### src/rtl/mem_arb_pkg.sv
// Shared types and constants for the unified-memory port arbiter.
// Holds the FSM encoding plus the fetch NOP and watchdog defaults.
package mem_arb_pkg;

  typedef enum logic [2:0] {
    IDLE   = 3'd0,
    WAIT_D = 3'd1,
    WAIT_I = 3'd2,
    RESP_D = 3'd3,
    RESP_I = 3'd4
  } arb_state_e;

  localparam logic [31:0] DEF_NOP_INSTR = 32'h0000_0013;
  localparam int          DEF_TIMEOUT   = 255;

endpackage

### src/rtl/mem_arb_wdog.sv
// Transaction watchdog: counts WAIT cycles, flags the last allowed one.
// Clear has priority over enable.
module mem_arb_wdog
  import mem_arb_pkg::*;
#(
  parameter int TIMEOUT = DEF_TIMEOUT
) (
  input  logic clk_i,
  input  logic rst_ni,
  input  logic clr_i,
  input  logic en_i,
  output logic expire_o
);

  localparam int CW = $clog2(TIMEOUT + 1);

  logic [CW-1:0] cnt_q, cnt_d;

  always_comb begin
    cnt_d = cnt_q;
    if (clr_i)
      cnt_d = '0;
    else if (en_i)
      cnt_d = cnt_q + CW'(1);
  end

  always_ff @(posedge clk_i or negedge rst_ni) begin
    if (!rst_ni)
      cnt_q <= '0;
    else
      cnt_q <= cnt_d;
  end

  assign expire_o = (cnt_q == CW'(TIMEOUT - 1));

endmodule

### src/rtl/mem_port_arbiter.sv
// Arbitrates IF and MEM ports onto one single-port memory.
// Data wins; flushed fetches complete on the bus but are not acked.
module mem_port_arbiter
  import mem_arb_pkg::*;
#(
  parameter int          AW        = 32,
  parameter int          DW        = 32,
  parameter int          TIMEOUT   = DEF_TIMEOUT,
  parameter logic [31:0] NOP_INSTR = DEF_NOP_INSTR
) (
  input  logic          clk_i,
  input  logic          rst_i,
  input  logic          if_req_i,
  input  logic [AW-1:0] if_addr_i,
  input  logic          if_flush_i,
  output logic          if_ack_o,
  output logic [DW-1:0] if_rdata_o,
  input  logic          dm_req_i,
  input  logic          dm_we_i,
  input  logic [AW-1:0] dm_addr_i,
  input  logic [DW-1:0] dm_wdata_i,
  output logic          dm_ack_o,
  output logic [DW-1:0] dm_rdata_o,
  output logic          mem_valid_o,
  output logic          mem_we_o,
  output logic [AW-1:0] mem_addr_o,
  output logic [DW-1:0] mem_wdata_o,
  input  logic [DW-1:0] mem_rdata_i,
  input  logic          mem_ready_i,
  output logic          stall_o,
  output logic          timeout_o,
  output logic          busy_o
);

  arb_state_e    state_q, state_d;
  logic          we_q, we_d;
  logic [AW-1:0] addr_q, addr_d;
  logic [DW-1:0] wdata_q, wdata_d;
  logic [DW-1:0] if_rdata_q, if_rdata_d;
  logic [DW-1:0] dm_rdata_q, dm_rdata_d;
  logic          discard_q, discard_d;
  logic          timeout_q, timeout_d;
  logic          wd_clr, wd_en, wd_expire;

  mem_arb_wdog #(
    .TIMEOUT (TIMEOUT)
  ) u_wdog (
    .clk_i    (clk_i),
    .rst_ni   (rst_i),
    .clr_i    (wd_clr),
    .en_i     (wd_en),
    .expire_o (wd_expire)
  );

  always_comb begin
    state_d    = state_q;
    we_d       = we_q;
    addr_d     = addr_q;
    wdata_d    = wdata_q;
    if_rdata_d = if_rdata_q;
    dm_rdata_d = dm_rdata_q;
    discard_d  = discard_q;
    timeout_d  = timeout_q;
    wd_clr     = 1'b0;
    wd_en      = 1'b0;
    unique case (state_q)
      IDLE: begin
        discard_d = 1'b0;
        if (dm_req_i) begin
          state_d = WAIT_D;
          we_d    = dm_we_i;
          addr_d  = dm_addr_i;
          wdata_d = dm_wdata_i;
          wd_clr  = 1'b1;
        end else if (if_req_i && !if_flush_i) begin
          state_d = WAIT_I;
          we_d    = 1'b0;
          addr_d  = if_addr_i;
          wdata_d = '0;
          wd_clr  = 1'b1;
        end
      end
      WAIT_D: begin
        wd_en = 1'b1;
        if (mem_ready_i) begin
          state_d    = RESP_D;
          dm_rdata_d = we_q ? '0 : mem_rdata_i;
        end else if (wd_expire) begin
          state_d    = RESP_D;
          dm_rdata_d = '0;
          timeout_d  = 1'b1;
        end
      end
      WAIT_I: begin
        wd_en = 1'b1;
        if (if_flush_i)
          discard_d = 1'b1;
        if (mem_ready_i) begin
          state_d    = RESP_I;
          if_rdata_d = mem_rdata_i;
        end else if (wd_expire) begin
          state_d    = RESP_I;
          if_rdata_d = DW'(NOP_INSTR);
          timeout_d  = 1'b1;
        end
      end
      RESP_D: state_d = IDLE;
      RESP_I: begin
        state_d   = IDLE;
        discard_d = 1'b0;
      end
      default: state_d = IDLE;
    endcase
  end

  always_ff @(posedge clk_i or negedge rst_i) begin
    if (!rst_i) begin
      state_q    <= IDLE;
      we_q       <= 1'b0;
      addr_q     <= '0;
      wdata_q    <= '0;
      if_rdata_q <= '0;
      dm_rdata_q <= '0;
      discard_q  <= 1'b0;
      timeout_q  <= 1'b0;
    end else begin
      state_q    <= state_d;
      we_q       <= we_d;
      addr_q     <= addr_d;
      wdata_q    <= wdata_d;
      if_rdata_q <= if_rdata_d;
      dm_rdata_q <= dm_rdata_d;
      discard_q  <= discard_d;
      timeout_q  <= timeout_d;
    end
  end

  assign mem_valid_o = (state_q == WAIT_D) || (state_q == WAIT_I);
  assign mem_we_o    = we_q;
  assign mem_addr_o  = addr_q;
  assign mem_wdata_o = wdata_q;
  assign if_rdata_o  = if_rdata_q;
  assign dm_rdata_o  = dm_rdata_q;
  assign dm_ack_o    = (state_q == RESP_D);
  // A flush landing in the ack cycle itself must also kill the ack.
  assign if_ack_o    = (state_q == RESP_I) && !discard_q && !if_flush_i;
  assign timeout_o   = timeout_q;
  assign busy_o      = (state_q != IDLE);
  assign stall_o     = (dm_req_i & ~dm_ack_o)
                     | (if_req_i & ~if_ack_o & ~if_flush_i);

endmodule

### config.mk
export PLATFORM = ihp-sg13g2
export DESIGN_NAME = mem_port_arbiter
export DESIGN_NICKNAME = d
export VERILOG_FILES = /design/src/rtl/mem_arb_pkg.sv /design/src/rtl/mem_arb_wdog.sv /design/src/rtl/mem_port_arbiter.sv
export SDC_FILE = /design/constraint.sdc
export NUM_CORES = 1
export LEC_CHECK = 0
export ABC_AREA = 1
export BUFFER_PORTS_ARGS = -buffer_cell sg13g2_buf_4
export CAP_MARGIN = 20
export CORE_MARGIN = 22
export CORE_UTILIZATION = 40
export DETAILED_ROUTE_END_ITERATION = 7
export PLACE_DENSITY = 0.69
export SLEW_MARGIN = 10
export SYNTH_ARGS = -nofsm -noshare
export SYNTH_HDL_FRONTEND = slang
export SYNTH_SLANG_ARGS = --single-unit
### constraint.sdc
create_clock -name clk_i -period 1.6 [get_ports clk_i]
set_input_delay 0.32 -clock clk_i [delete_from_list [all_inputs] [get_ports clk_i]]
set_output_delay 0.32 -clock clk_i [all_outputs]
set_load 0.005 [all_outputs]
==> results of run 1 <==
-- area by class of cell --
type                       count  area [sq um]
clock inverter                14         76.20
sequential                   142          6956
multi-input combinational    447          3832
fill                        1586         12090
timing repair buffer         372          4699
clock buffer                  49          1504
inverter                      55         315.7
-- flip-flops by register name, summed over array words and instances, names as in the netlist --
name,count
mem_addr_o,32
if_rdata_o,32
state_q,3
discard_q,1
timeout_o,1
dm_rdata_o,32
u_wdog.cnt_q,8
mem_we_o,1
mem_wdata_o,32
-- synthesized netlist by cell type (4+ instances only) --
master	count
buf_1	21
buf_16	7
buf_4	5
buf_8	15
dfrbpq_1	142
inv_1	50
nand2_1	133
nand2_2	9
nand2b_1	33
nand3_1	73
nor2_1	12
nor2b_1	4
nor3_1	9
o21ai_1	162
-- metrics by stage --
stage	total power (W)	setup slack (ns)	instance area, sq um
global placement	0.01153	0.3103	15770
finish	0.01580	0.1507	17380
detailed placement	0.01159	0.2909	15770
floorplan	0.009253	0.4995	12030
CTS	0.01591	0.05565	17350
global route	0.01661	0.04713	17380
-- per-layer routing --
metal | track usage [%] | up-vias
Metal1 | - | 3170
Metal2 | 17.68 | 2549
Metal3 | 16.34 | 45
Metal4 | 0 | 0
Metal5 | 0 | -
-- critical path: cells and delay by family, from the launching register on --
family	cells	cell delay (ns)
simple gates	1	0.26
flops	1	0.22
buf+inv	2	0.18
compound gates	1	0.11
-- power by group --
group | total (W) | switching, W | internal (W)
combinational | 0.00406 | 0.00185 | 0.00221
sequential | 0.00746 | 0.000562 | 0.00690
clock | 0.00428 | 0.00129 | 0.00299
-- final timing paths --
| kind | endpoint | slack, ns | depth (start not counted) |
|---|---|---|---|
| setup reg to reg | dm_rdata_o[9]$_DFFE_PN0P_ | 0.34 | 8 |
| setup / recovery | stall_o | 0.15 | 4 |
| hold reg to reg | dm_rdata_o[14]$_DFFE_PN0P_ | 0.29 | 2 |
| max in group asynchronous | dm_rdata_o[10]$_DFFE_PN0P_ | 0.91 | 3 |
| min in group asynchronous | state_q[1]$_DFFE_PN0P_ | 0.30 | 2 |
| hold / removal | mem_wdata_o[11]$_DFFE_PN0P_ | 0.12 | 3 |
-- what timing repair did --
item	CTS	global route
setup endpoints to repair	0	1
setup buffers	0	2
hold endpoints to repair	0	0
resized for setup	0	0
-- kinds of logic after synthesis --
kind of cell | Yosys count | share of synthesized area (%)
buffers and inverters | 106 | 10.30
flip-flops | 142 | 57.84
AO/OA/AOI/OAI | 167 | 12.64
AND/OR/NAND/NOR | 280 | 19.22
==> flow_summary_export.csv, run 1 <==
group,metric,value,unit
logic_synthesis,synth_cell_types,25,
critical_path,startpoint,"state_q[0]$_DFFE_PN0P_",
logic_synthesis,avgSynthCellArea,17.31,sq um
critical_path,cp_slowest_stage_delay,0.26,ns
timing,tightestPinTransition,0.2806,ns
status,failed_checks,"max-fanout violations",
route,metal4_length,268,um
route,routed_wirelength,30.00,mm
route,wl_metal3,16.15,mm
final_layout,mostFrequentLayoutCells,"buf_4 (270), o21ai_1 (162), dfrbpq_1 (142), nand2_1 (133), buf_1 (96)",
grt,grt_pass1_wl,45.06,mm
job,cap_viol_max_count,0,
place,hpwlAfterDp,24.71,mm
logic_synthesis,yosysSeqAreaShare,57.84,%
place,gp_congestion,0.6403,
timing,final.setup_skew,0.01166,ns
cts,clockBufferDepth,3,
route,avgViaCountPerCell,5.342,
cts,root_buffer,"buf_8",
floorplanning,core,29470,sq um
cts,insertion_delay,0.37,ns
logic_synthesis,ys_warn_count,1,
route,dr.pass1.iters,4,
status,outcome,"complete, but fails checks",
place,place_inst,1014,
grt,grt_usage,8.496,%
hold_path,worstHoldStart,"dm_wdata_i[11]",
critical_path,critical_path_class,"reg2out",
route,detail_route.wl_per_cell,27.80,um
route,drt_drc_violations_left,0,
grt,grt_pass1_vias,6284,
final_layout,final_util,58.98,%
cts,clkSinkCount,142,
logic_synthesis,synthCells,695,
power,power.density,908.9,nW/um^2
cts,tritoncts,"built",
timing,setup_tns,0,ns
final_layout,area_growth,44.53,%
route,dr.max_layer_used,"Metal4",
critical_path,critPathRequiredTime,1.28,ns
critical_path,cp-end-kind,"output pin",
floorplanning,rows,45,
critical_path,worst_ep_arrival_time,1.13,ns
critical_path,path_cells,"inv_1 -> nor3_1 -> o21ai_1 -> buf_4",
timing,fin_crit,1.449,ns
logic_synthesis,synth_area,12030,sq um
cts,ctsHoldBuffers,0,
floorplanning,dieArea,47260,sq um
grt,grt_max_degree,17,
final_layout,final_common_cell,"buf_4",
power,p_leak,901.5,nW
floorplanning,start_util,40.81,%
power,irDropWorstVdd,13.28,mV
route,wl_metal2,13.58,mm
hold_path,min-delay-path-class,"in2reg",
logic_synthesis,synth_top_cell_by_area,"dfrbpq_1",
timing,drv_fanout,1,
final_layout,nets,1202,
grt,grt_overflow,0,
cts,cts-htree-levels,5,
final_layout,finalNonFillerCells,1079,
final_layout,layout-drive-gt1-share,31.70,%
critical_path,worstPathMaxFanout,4,
logic_synthesis,ys_dominant_reg_cell,"dfrbpq_1",
floorplanning,die_y,217.4,um
timing,maxSlewViolCount,0,
final_layout,antenna_cells,0,
logic_synthesis,synth_top_area_share,57.84,%
logic_synthesis,synth_area_leaders,"dfrbpq_1 (58%), o21ai_1 (12%), nand2_1 (8.0%)",
route,drtAntennaViolNets,0,
floorplanning,io-pin-count,270,
timing,slew_headroom,88.81,%
timing,finalSetupViolations,0,
grt,antenna_found_initial,0,
timing,fmax,690.0,MHz
logic_synthesis,synth-seq-cells,142,
logic_synthesis,synth_nets,830,
timing,whs,0.1182,ns
route,dr_total_vias,5764,
timing,grt_setup_unrepaired,"no",
floorplanning,die_w,217.4,um
timing,fin_crit_sh,90.58,%
floorplanning,tapCellCount,0,
route,drt_iter0_markers,159,
timing,hold_viol,0,
cts,path_clk_slew,0.03,ns
cts,cts_buffers,49,
critical_path,r2r-start,"u_wdog.cnt_q[4]$_DFFE_PN0P_",
critical_path,critPathLaunchType,"flop",
place,io_buffer_count,269,
critical_path,cp_slowest_cell,"nor3_1",
(Power assumes the default switching activity.)
==> run 2, diff against run 1 <==
--- a/config.mk
+++ b/config.mk
@@ -15,4 +15,5 @@
 export SLEW_MARGIN = 10
 export SYNTH_ARGS = -nofsm -noshare
 export SYNTH_HDL_FRONTEND = slang
+export SYNTH_HIERARCHICAL = 1
 export SYNTH_SLANG_ARGS = --single-unit
==> run 2 against run 1 <==
Compared with the run above:
- routed wire length decreased by 0.58%
- the flow still finishes with violations (max-fanout violations)
- critical endpoint is now dm_rdata_o[8]$_DFFE_PN0P_
- setup slack got worse by 0.023 ns
- clock-buffer cell count unchanged
- largest cell class unchanged
- sequential cell count unchanged
- utilization increased by 0.22 points
- die area decreased by 1.2%
- critical path type is now reg2reg
- highest routed layer is now Metal5
==> flow_summary_export.csv, run 2 <==
group,metric,value,unit
status,outcome,"complete, but fails checks",
status,failed_checks,"max-fanout violations",
logic_synthesis,avgSynthCellArea,17.22,sq um
grt,grt_pass1_vias,6219,
route,detail_route.wl_per_cell,27.90,um
final_layout,area_growth,46.07,%
critical_path,cp_slowest_cell,"buf_1",
critical_path,worst_ep_arrival_time,1.72,ns
timing,final.setup_skew,0.007909,ns
logic_synthesis,ys_dominant_reg_cell,"dfrbpq_1",
route,drt_iter0_markers,227,
logic_synthesis,synth_nets,823,
logic_synthesis,yosysSeqAreaShare,58.72,%
critical_path,startpoint,"u_wdog/cnt_q[4]$_DFFE_PN0P_",
floorplanning,io-pin-count,270,
timing,grt_setup_unrepaired,"no",
route,drt_drc_violations_left,0,
critical_path,critical_path_class,"reg2reg",
logic_synthesis,post-synth-top-count-cell,"dfrbpq_1",
cts,cts-htree-levels,5,
power,irDropWorstVdd,13.11,mV
critical_path,critPathRequiredTime,1.85,ns
cts,clockBufferDepth,3,
job,cap_viol_max_count,0,
timing,maxSlewViolCount,0,
floorplanning,rows,45,
timing,whs,0.1248,ns
critical_path,reg2reg_depth,8,
floorplanning,start_util,40.53,%
critical_path,cp_slowest_stage_delay,0.22,ns
logic_synthesis,ys_warn_count,4,
logic_synthesis,synth_top_cell_by_area,"dfrbpq_1",
critical_path,crit_family,"simple AND/OR/NAND/NOR gates",
route,dr_total_vias,5826,
cts,root_buffer,"buf_8",
critical_path,worstPathMaxFanout,8,
logic_synthesis,synth_cell_types,24,
timing,setup_tns,0,ns
timing,hold_viol,0,
logic_synthesis,synth_area,11850,sq um
place,gp_congestion,0.5976,
logic_synthesis,synthCells,688,
logic_synthesis,synth_area_leaders,"dfrbpq_1 (59%), o21ai_1 (10%), nand3_1 (5.3%)",
route,avgViaCountPerCell,5.450,
critical_path,endpoint,"dm_rdata_o[8]$_DFFE_PN0P_",
critical_path,r2r_setup_slack,0.13,ns
critical_path,cp.depth,8,
grt,antenna_found_initial,0,
power,power.density,934.4,nW/um^2
grt,grt_pass1_wl,44.57,mm
logic_synthesis,synth_compound_area_share,13.71,%
logic_synthesis,synth_top_cells_by_count,"dfrbpq_1 (142), o21ai_1 (134), inv_1 (81)",
cts,cts_buffers,49,
place,io_buffer_count,269,
timing,drv_fanout,1,
cts,tritoncts,"built",
timing,fmax,679.1,MHz
floorplanning,dieArea,46690,sq um
final_layout,nets,1192,
route,routed_wirelength,29.82,mm
timing,finalSetupViolations,0,
final_layout,mostFrequentLayoutCells,"buf_4 (269), dfrbpq_1 (142), o21ai_1 (134), inv_1 (95), buf_1 (84)",
grt,grt_usage,8.487,%
final_layout,final_common_cell,"buf_4",
logic_synthesis,synth_mux_area_share,0,%
floorplanning,die_y,216.1,um
timing,fin_crit_sh,92.03,%
route,drtAntennaViolNets,0,
place,hpwlAfterDp,24.49,mm
floorplanning,core,29230,sq um
logic_synthesis,synth-seq-cells,142,
grt,grt_overflow,0,
hold_path,min-delay-path-class,"in2reg",
power,p_leak,896.9,nW
cts,path_clk_slew,0.03,ns
route,dr.pass1.iters,4,
timing,tightestPinTransition,0.2356,ns
floorplanning,tapCellCount,0,
logic_synthesis,synth_comb_area_leader,"simple AND/OR/NAND/NOR gates",
final_layout,layout-drive-gt1-share,33.58,%
cts,clkSinkCount,142,
logic_synthesis,synth_top_area_share,58.72,%
hold_path,worstHoldStart,"dm_wdata_i[11]",
timing,slew_headroom,90.60,%
timing,fin_crit,1.472,ns
critical_path,cp-end-kind,"flop",
grt,grt_max_degree,17,
floorplanning,die_w,216.1,um
critical_path,path_cells,"nand4_1 -> nor4_1 -> nor2_1 -> nor2_2 -> buf_1 -> buf_1 -> nor2_1 -> a21oi_2",
critical_path,cp_num_buf_inv,2,
final_layout,antenna_cells,0,
critical_path,r2r-end,"dm_rdata_o[8]$_DFFE_PN0P_",
critical_path,r2r-start,"u_wdog/cnt_q[4]$_DFFE_PN0P_",
logic_synthesis,yosys.area_share.simple,17.32,%
critical_path,critPathLaunchType,"flop",
cts,insertion_delay,0.37,ns
logic_synthesis,synthXorXnorAreaFrac,0,%
[run 2: cell count changes after synthesis, moves of 10 or more]
cell,change
a21oi_1,+17
inv_1,+31
buf_8,-10
o21ai_1,-28
nor2_1,+27
a21oi_2,+14
nand2_1,-53
[run 2: final cells by class]
| type | count | area [sq um] |
|---|---|---|
| flip-flops and latches | 142 | 6956 |
| fillers | 1552 | 11930 |
| repair buffers | 362 | 4610 |
| inverters | 86 | 477.2 |
| clock buffers | 49 | 1504 |
| clock inverters | 14 | 76.20 |
| multi-input cells | 416 | 3680 |
[run 2: worst min-delay path by stage]
stage	end	slack, ns	depth (start not counted)
floorplan	timeout_o$_DFFE_PN0P_	0.27	1
global placement	timeout_o$_DFFE_PN0P_	0.28	1
detailed placement	timeout_o$_DFFE_PN0P_	0.28	1
CTS	if_rdata_o[6]$_DFFE_PN0P_	0.10	3
global route	if_rdata_o[6]$_DFFE_PN0P_	0.1	3
finish	mem_wdata_o[11]$_DFFE_PN0P_	0.12	3
[run 2: stage by stage]
stage / setup slack (ns) / instances / total power [W] / cell area, sq um / util (%)
6_report: 0.1276 / 1069 / 0.01617 / 17300 / 59.20
4_1_cts: 0.06735 / 1069 / 0.01632 / 17300 / 59.19
2_1_floorplan: 0.4168 / 688 / 0.009442 / 11850 / -
3_5_place_dp: 0.1960 / 1006 / 0.01200 / 15720 / 53.78
5_1_grt: 0.01165 / 1069 / 0.01698 / 17300 / 59.20
3_3_place_gp: 0.2391 / 1006 / 0.01191 / 15720 / 53.78
[run 2: timing repair]
action,4_1_cts,5_1_grt
setup buffers,0,0
hold buffers,0,0
resized for setup,0,1
setup endpoints to repair,0,1
[run 2: cells by family (layout without fill, tap and decap cells)]
kind of cell | count (synthesis) | in the layout
AO/OA/AOI/OAI | 170 | 170
buffers and inverters | 130 | 511
AND/OR/NAND/NOR | 246 | 246
flip-flops | 142 | 142
[run 2: report_power, final]
group / internal [W] / switching [W] / total (W)
Sequential: 0.00705 / 0.000615 / 0.00767
Clock: 0.00299 / 0.00127 / 0.00426
Combinational: 0.00231 / 0.00193 / 0.00424
[run 2: worst min-delay path, delay by kind of cell]
| family | cells | cell delay, ns |
|---|---|---|
| buffers and inverters | 2 | 0.09 |
| AO/OA/AOI/OAI | 1 | 0.05 |
[run 2: metal layers]
metal   GRT usage (%)  vias to the layer above  wire, um
Metal4         0.2069                        2       654
Metal2          20.17                     2618     14990
Metal3          14.23                       81     14180
Metal1              -                     3125         -
Metal5              0                        -         5
==> run 3, diff against run 2 <==
--- a/config.mk
+++ b/config.mk
@@ -6,14 +6,14 @@
 export NUM_CORES = 1
 export LEC_CHECK = 0
 export ABC_AREA = 1
-export BUFFER_PORTS_ARGS = -buffer_cell sg13g2_buf_4
 export CAP_MARGIN = 20
 export CORE_MARGIN = 22
 export CORE_UTILIZATION = 40
+export CTS_CLUSTER_DIAMETER = 80
 export DETAILED_ROUTE_END_ITERATION = 7
-export PLACE_DENSITY = 0.69
+export DONT_BUFFER_PORTS = 1
+export PLACE_DENSITY = 0.58
 export SLEW_MARGIN = 10
 export SYNTH_ARGS = -nofsm -noshare
 export SYNTH_HDL_FRONTEND = slang
-export SYNTH_HIERARCHICAL = 1
 export SYNTH_SLANG_ARGS = --single-unit
==> run 3 against run 2 <==
Compared with the run above:
- sequential cell count is the same
- the flow still finishes with violations (max-fanout violations)
- critical path depth shrank 3
- die area grew 1.2%
- power shrank 14%
==> flow_summary_export.csv, run 3 (same netlist as run 1, synthesis figures left out) <==
group,metric,value,unit
route,dr.pass1.iters,5,
floorplanning,dieArea,47260,sq um
status,outcome,"complete, but fails checks",
route,avgViaCountPerCell,6.373,
cts,path_clk_slew,0.03,ns
cts,cts-htree-levels,5,
floorplanning,tapCellCount,0,
final_layout,mostFrequentLayoutCells,"o21ai_1 (162), dfrbpq_1 (142), nand2_1 (133), nand3_1 (73), inv_1 (64)",
critical_path,critPathLaunchType,"flop",
timing,final.setup_skew,0.02077,ns
critical_path,critPathRequiredTime,1.28,ns
route,dr_total_vias,5028,
place,hpwlAfterDp,20.64,mm
timing,setup_tns,0,ns
final_layout,multi_input_area,3832,sq um
timing,finalSetupViolations,0,
final_layout,finalNonFillerCells,789,
cts,cts_buffers,49,
critical_path,worst_ep_arrival_time,1.13,ns
grt,grt_pass1_vias,5100,
power,irDropWorstVdd,8.965,mV
final_layout,antenna_cells,0,
grt,grt_max_degree,143,
grt,grt_overflow,0,
floorplanning,core,29470,sq um
timing,tightestPinTransition,0.3330,ns
route,drtAntennaViolNets,0,
final_layout,nets,912,
floorplanning,rows,45,
route,routed_wirelength,27.25,mm
critical_path,r2r-start,"state_q[1]$_DFFE_PN0P_",
floorplanning,start_util,40.81,%
route,drt_drc_violations_left,0,
final_layout,num-fill-cells,1698,
timing,maxSlewViolCount,0,
critical_path,r2r-end,"mem_addr_o[27]$_DFFE_PN0P_",
floorplanning,die_w,217.4,um
power,p_leak,1091,nW
floorplanning,die_y,217.4,um
hold_path,min_to,"mem_wdata_o[8]$_DFFE_PN0P_",
timing,drv_fanout,1,
cts,clockBufferDepth,3,
final_layout,area_growth,12.10,%
timing,fin_crit_sh,90.50,%
cts,root_buffer,"buf_8",
final_layout,final_common_cell,"o21ai_1",
timing,grt_setup_unrepaired,"no",
status,failed_checks,"max-fanout violations",
critical_path,reg2reg_depth,7,
timing,slew_headroom,86.72,%
grt,grt_pass1_wl,39.36,mm
timing,fmax,690.6,MHz
hold_path,min_path_cells,2,
job,cap_viol_max_count,0,
route,detail_route.wl_per_cell,34.54,um
cts,tritoncts,"built",
final_layout,layout-drive-gt1-share,8.745,%
place,place_inst,707,
critical_path,cp-end-kind,"output pin",
place,gp_congestion,0.6310,
critical_path,critical_path_class,"reg2out",
timing,fin_crit,1.448,ns
grt,grt_usage,7.447,%
final_layout,seqCellArea,6956,sq um
hold_path,worstHoldStart,"dm_wdata_i[8]",
cts,clkSinkCount,142,
place,io_buffer_count,0,
timing,hold_viol,0,
cts,insertion_delay,0.38,ns
floorplanning,io-pin-count,270,
power,power.density,1037,nW/um^2
critical_path,r2r_setup_slack,0.32,ns
grt,antenna_found_initial,0,
route,drt_iter0_markers,244,
critical_path,worstPathMaxFanout,8,
hold_path,min-delay-path-class,"in2reg",
run 3: cell types whose count changed in the layout (fill, tap and decap cells not counted), moves of 3 or more:
cell           before  now
nand2_2             6    9
nor2_1             39   12
nor2_2              5    2
dlygate4sd3_1       0   19
buf_4             269    2
o21ai_1           134  162
buf_1              84   60
nand3_1            69   73
buf_2               8    0
nand2_1            79  133
a21oi_2            14    0
nor3_1              5    9
inv_1              95   64
a21oi_1            19    2
run 3: through the flow:
stage | total power [W] | utilization [%] | area [sq um] | hold WS [ns] | setup slack [ns]
floorplan | 0.009253 | - | 12030 | 0.2708 | 0.4995
global placement | 0.009665 | 39.33 | 11590 | 0.2841 | 0.3719
detailed placement | 0.009768 | 39.33 | 11590 | 0.2970 | 0.3030
CTS | 0.01407 | 44.69 | 13170 | 0.02875 | 0.1242
global route | 0.01468 | 45.74 | 13480 | -0.0005783 | 0.04925
finish | 0.01398 | 45.74 | 13480 | 0.05449 | 0.1519
run 3: final cells by class:
class	count	area share, %
clock buffer	49	11.16
sequential	142	51.59
timing repair buffer	82	5.921
inverter	55	2.342
multi-input combinational	447	28.42
clock inverter	14	0.5652
run 3: timing repair:
| item | 4_1_cts | 5_1_grt |
|---|---|---|
| resized for setup | 0 | 0 |
| hold buffers | 0 | 19 |
| setup buffers | 0 | 0 |
| hold endpoints to repair | 0 | 23 |
run 3: per-layer routing:
| metal | vias to the layer above | wire [um] | GRT usage [%] |
|---|---|---|---|
| Metal1 | 2578 | - | - |
| Metal2 | 2390 | 13040 | 16.30 |
| Metal5 | - | 0 | 0 |
| Metal3 | 60 | 13850 | 13.54 |
| Metal4 | 0 | 353 | 0.2052 |
run 3: worst max-delay path, stage by stage (launching register included):
cell and delay (ns):
dfrbpq_1 0.21, inv_4 0.05, nand2_2 0.07, nor2_2 0.15, buf_1 0.20, inv_1 0.08
run 3: worst max path at each step:
stage | from | end | slack, ns
2_1_floorplan | dm_req_i | stall_o | 0.50
3_3_place_gp | u_wdog.cnt_q[4]$_DFFE_PN0P_ | if_rdata_o[27]$_DFFE_PN0P_ | 0.37
3_5_place_dp | if_req_i | mem_addr_o[27]$_DFFE_PN0P_ | 0.30
4_1_cts | state_q[2]$_DFFE_PN0P_ | busy_o | 0.12
5_1_grt | state_q[1]$_DFFE_PN0P_ | busy_o | 0.05
6_report | state_q[1]$_DFFE_PN0P_ | busy_o | 0.15
run 3: power by group:
group,internal (W),switching [W]
clock network,0.00299,0.00128
logic,0.000749,0.00120
registers,0.00691,0.000853
total,0.0106,0.00334
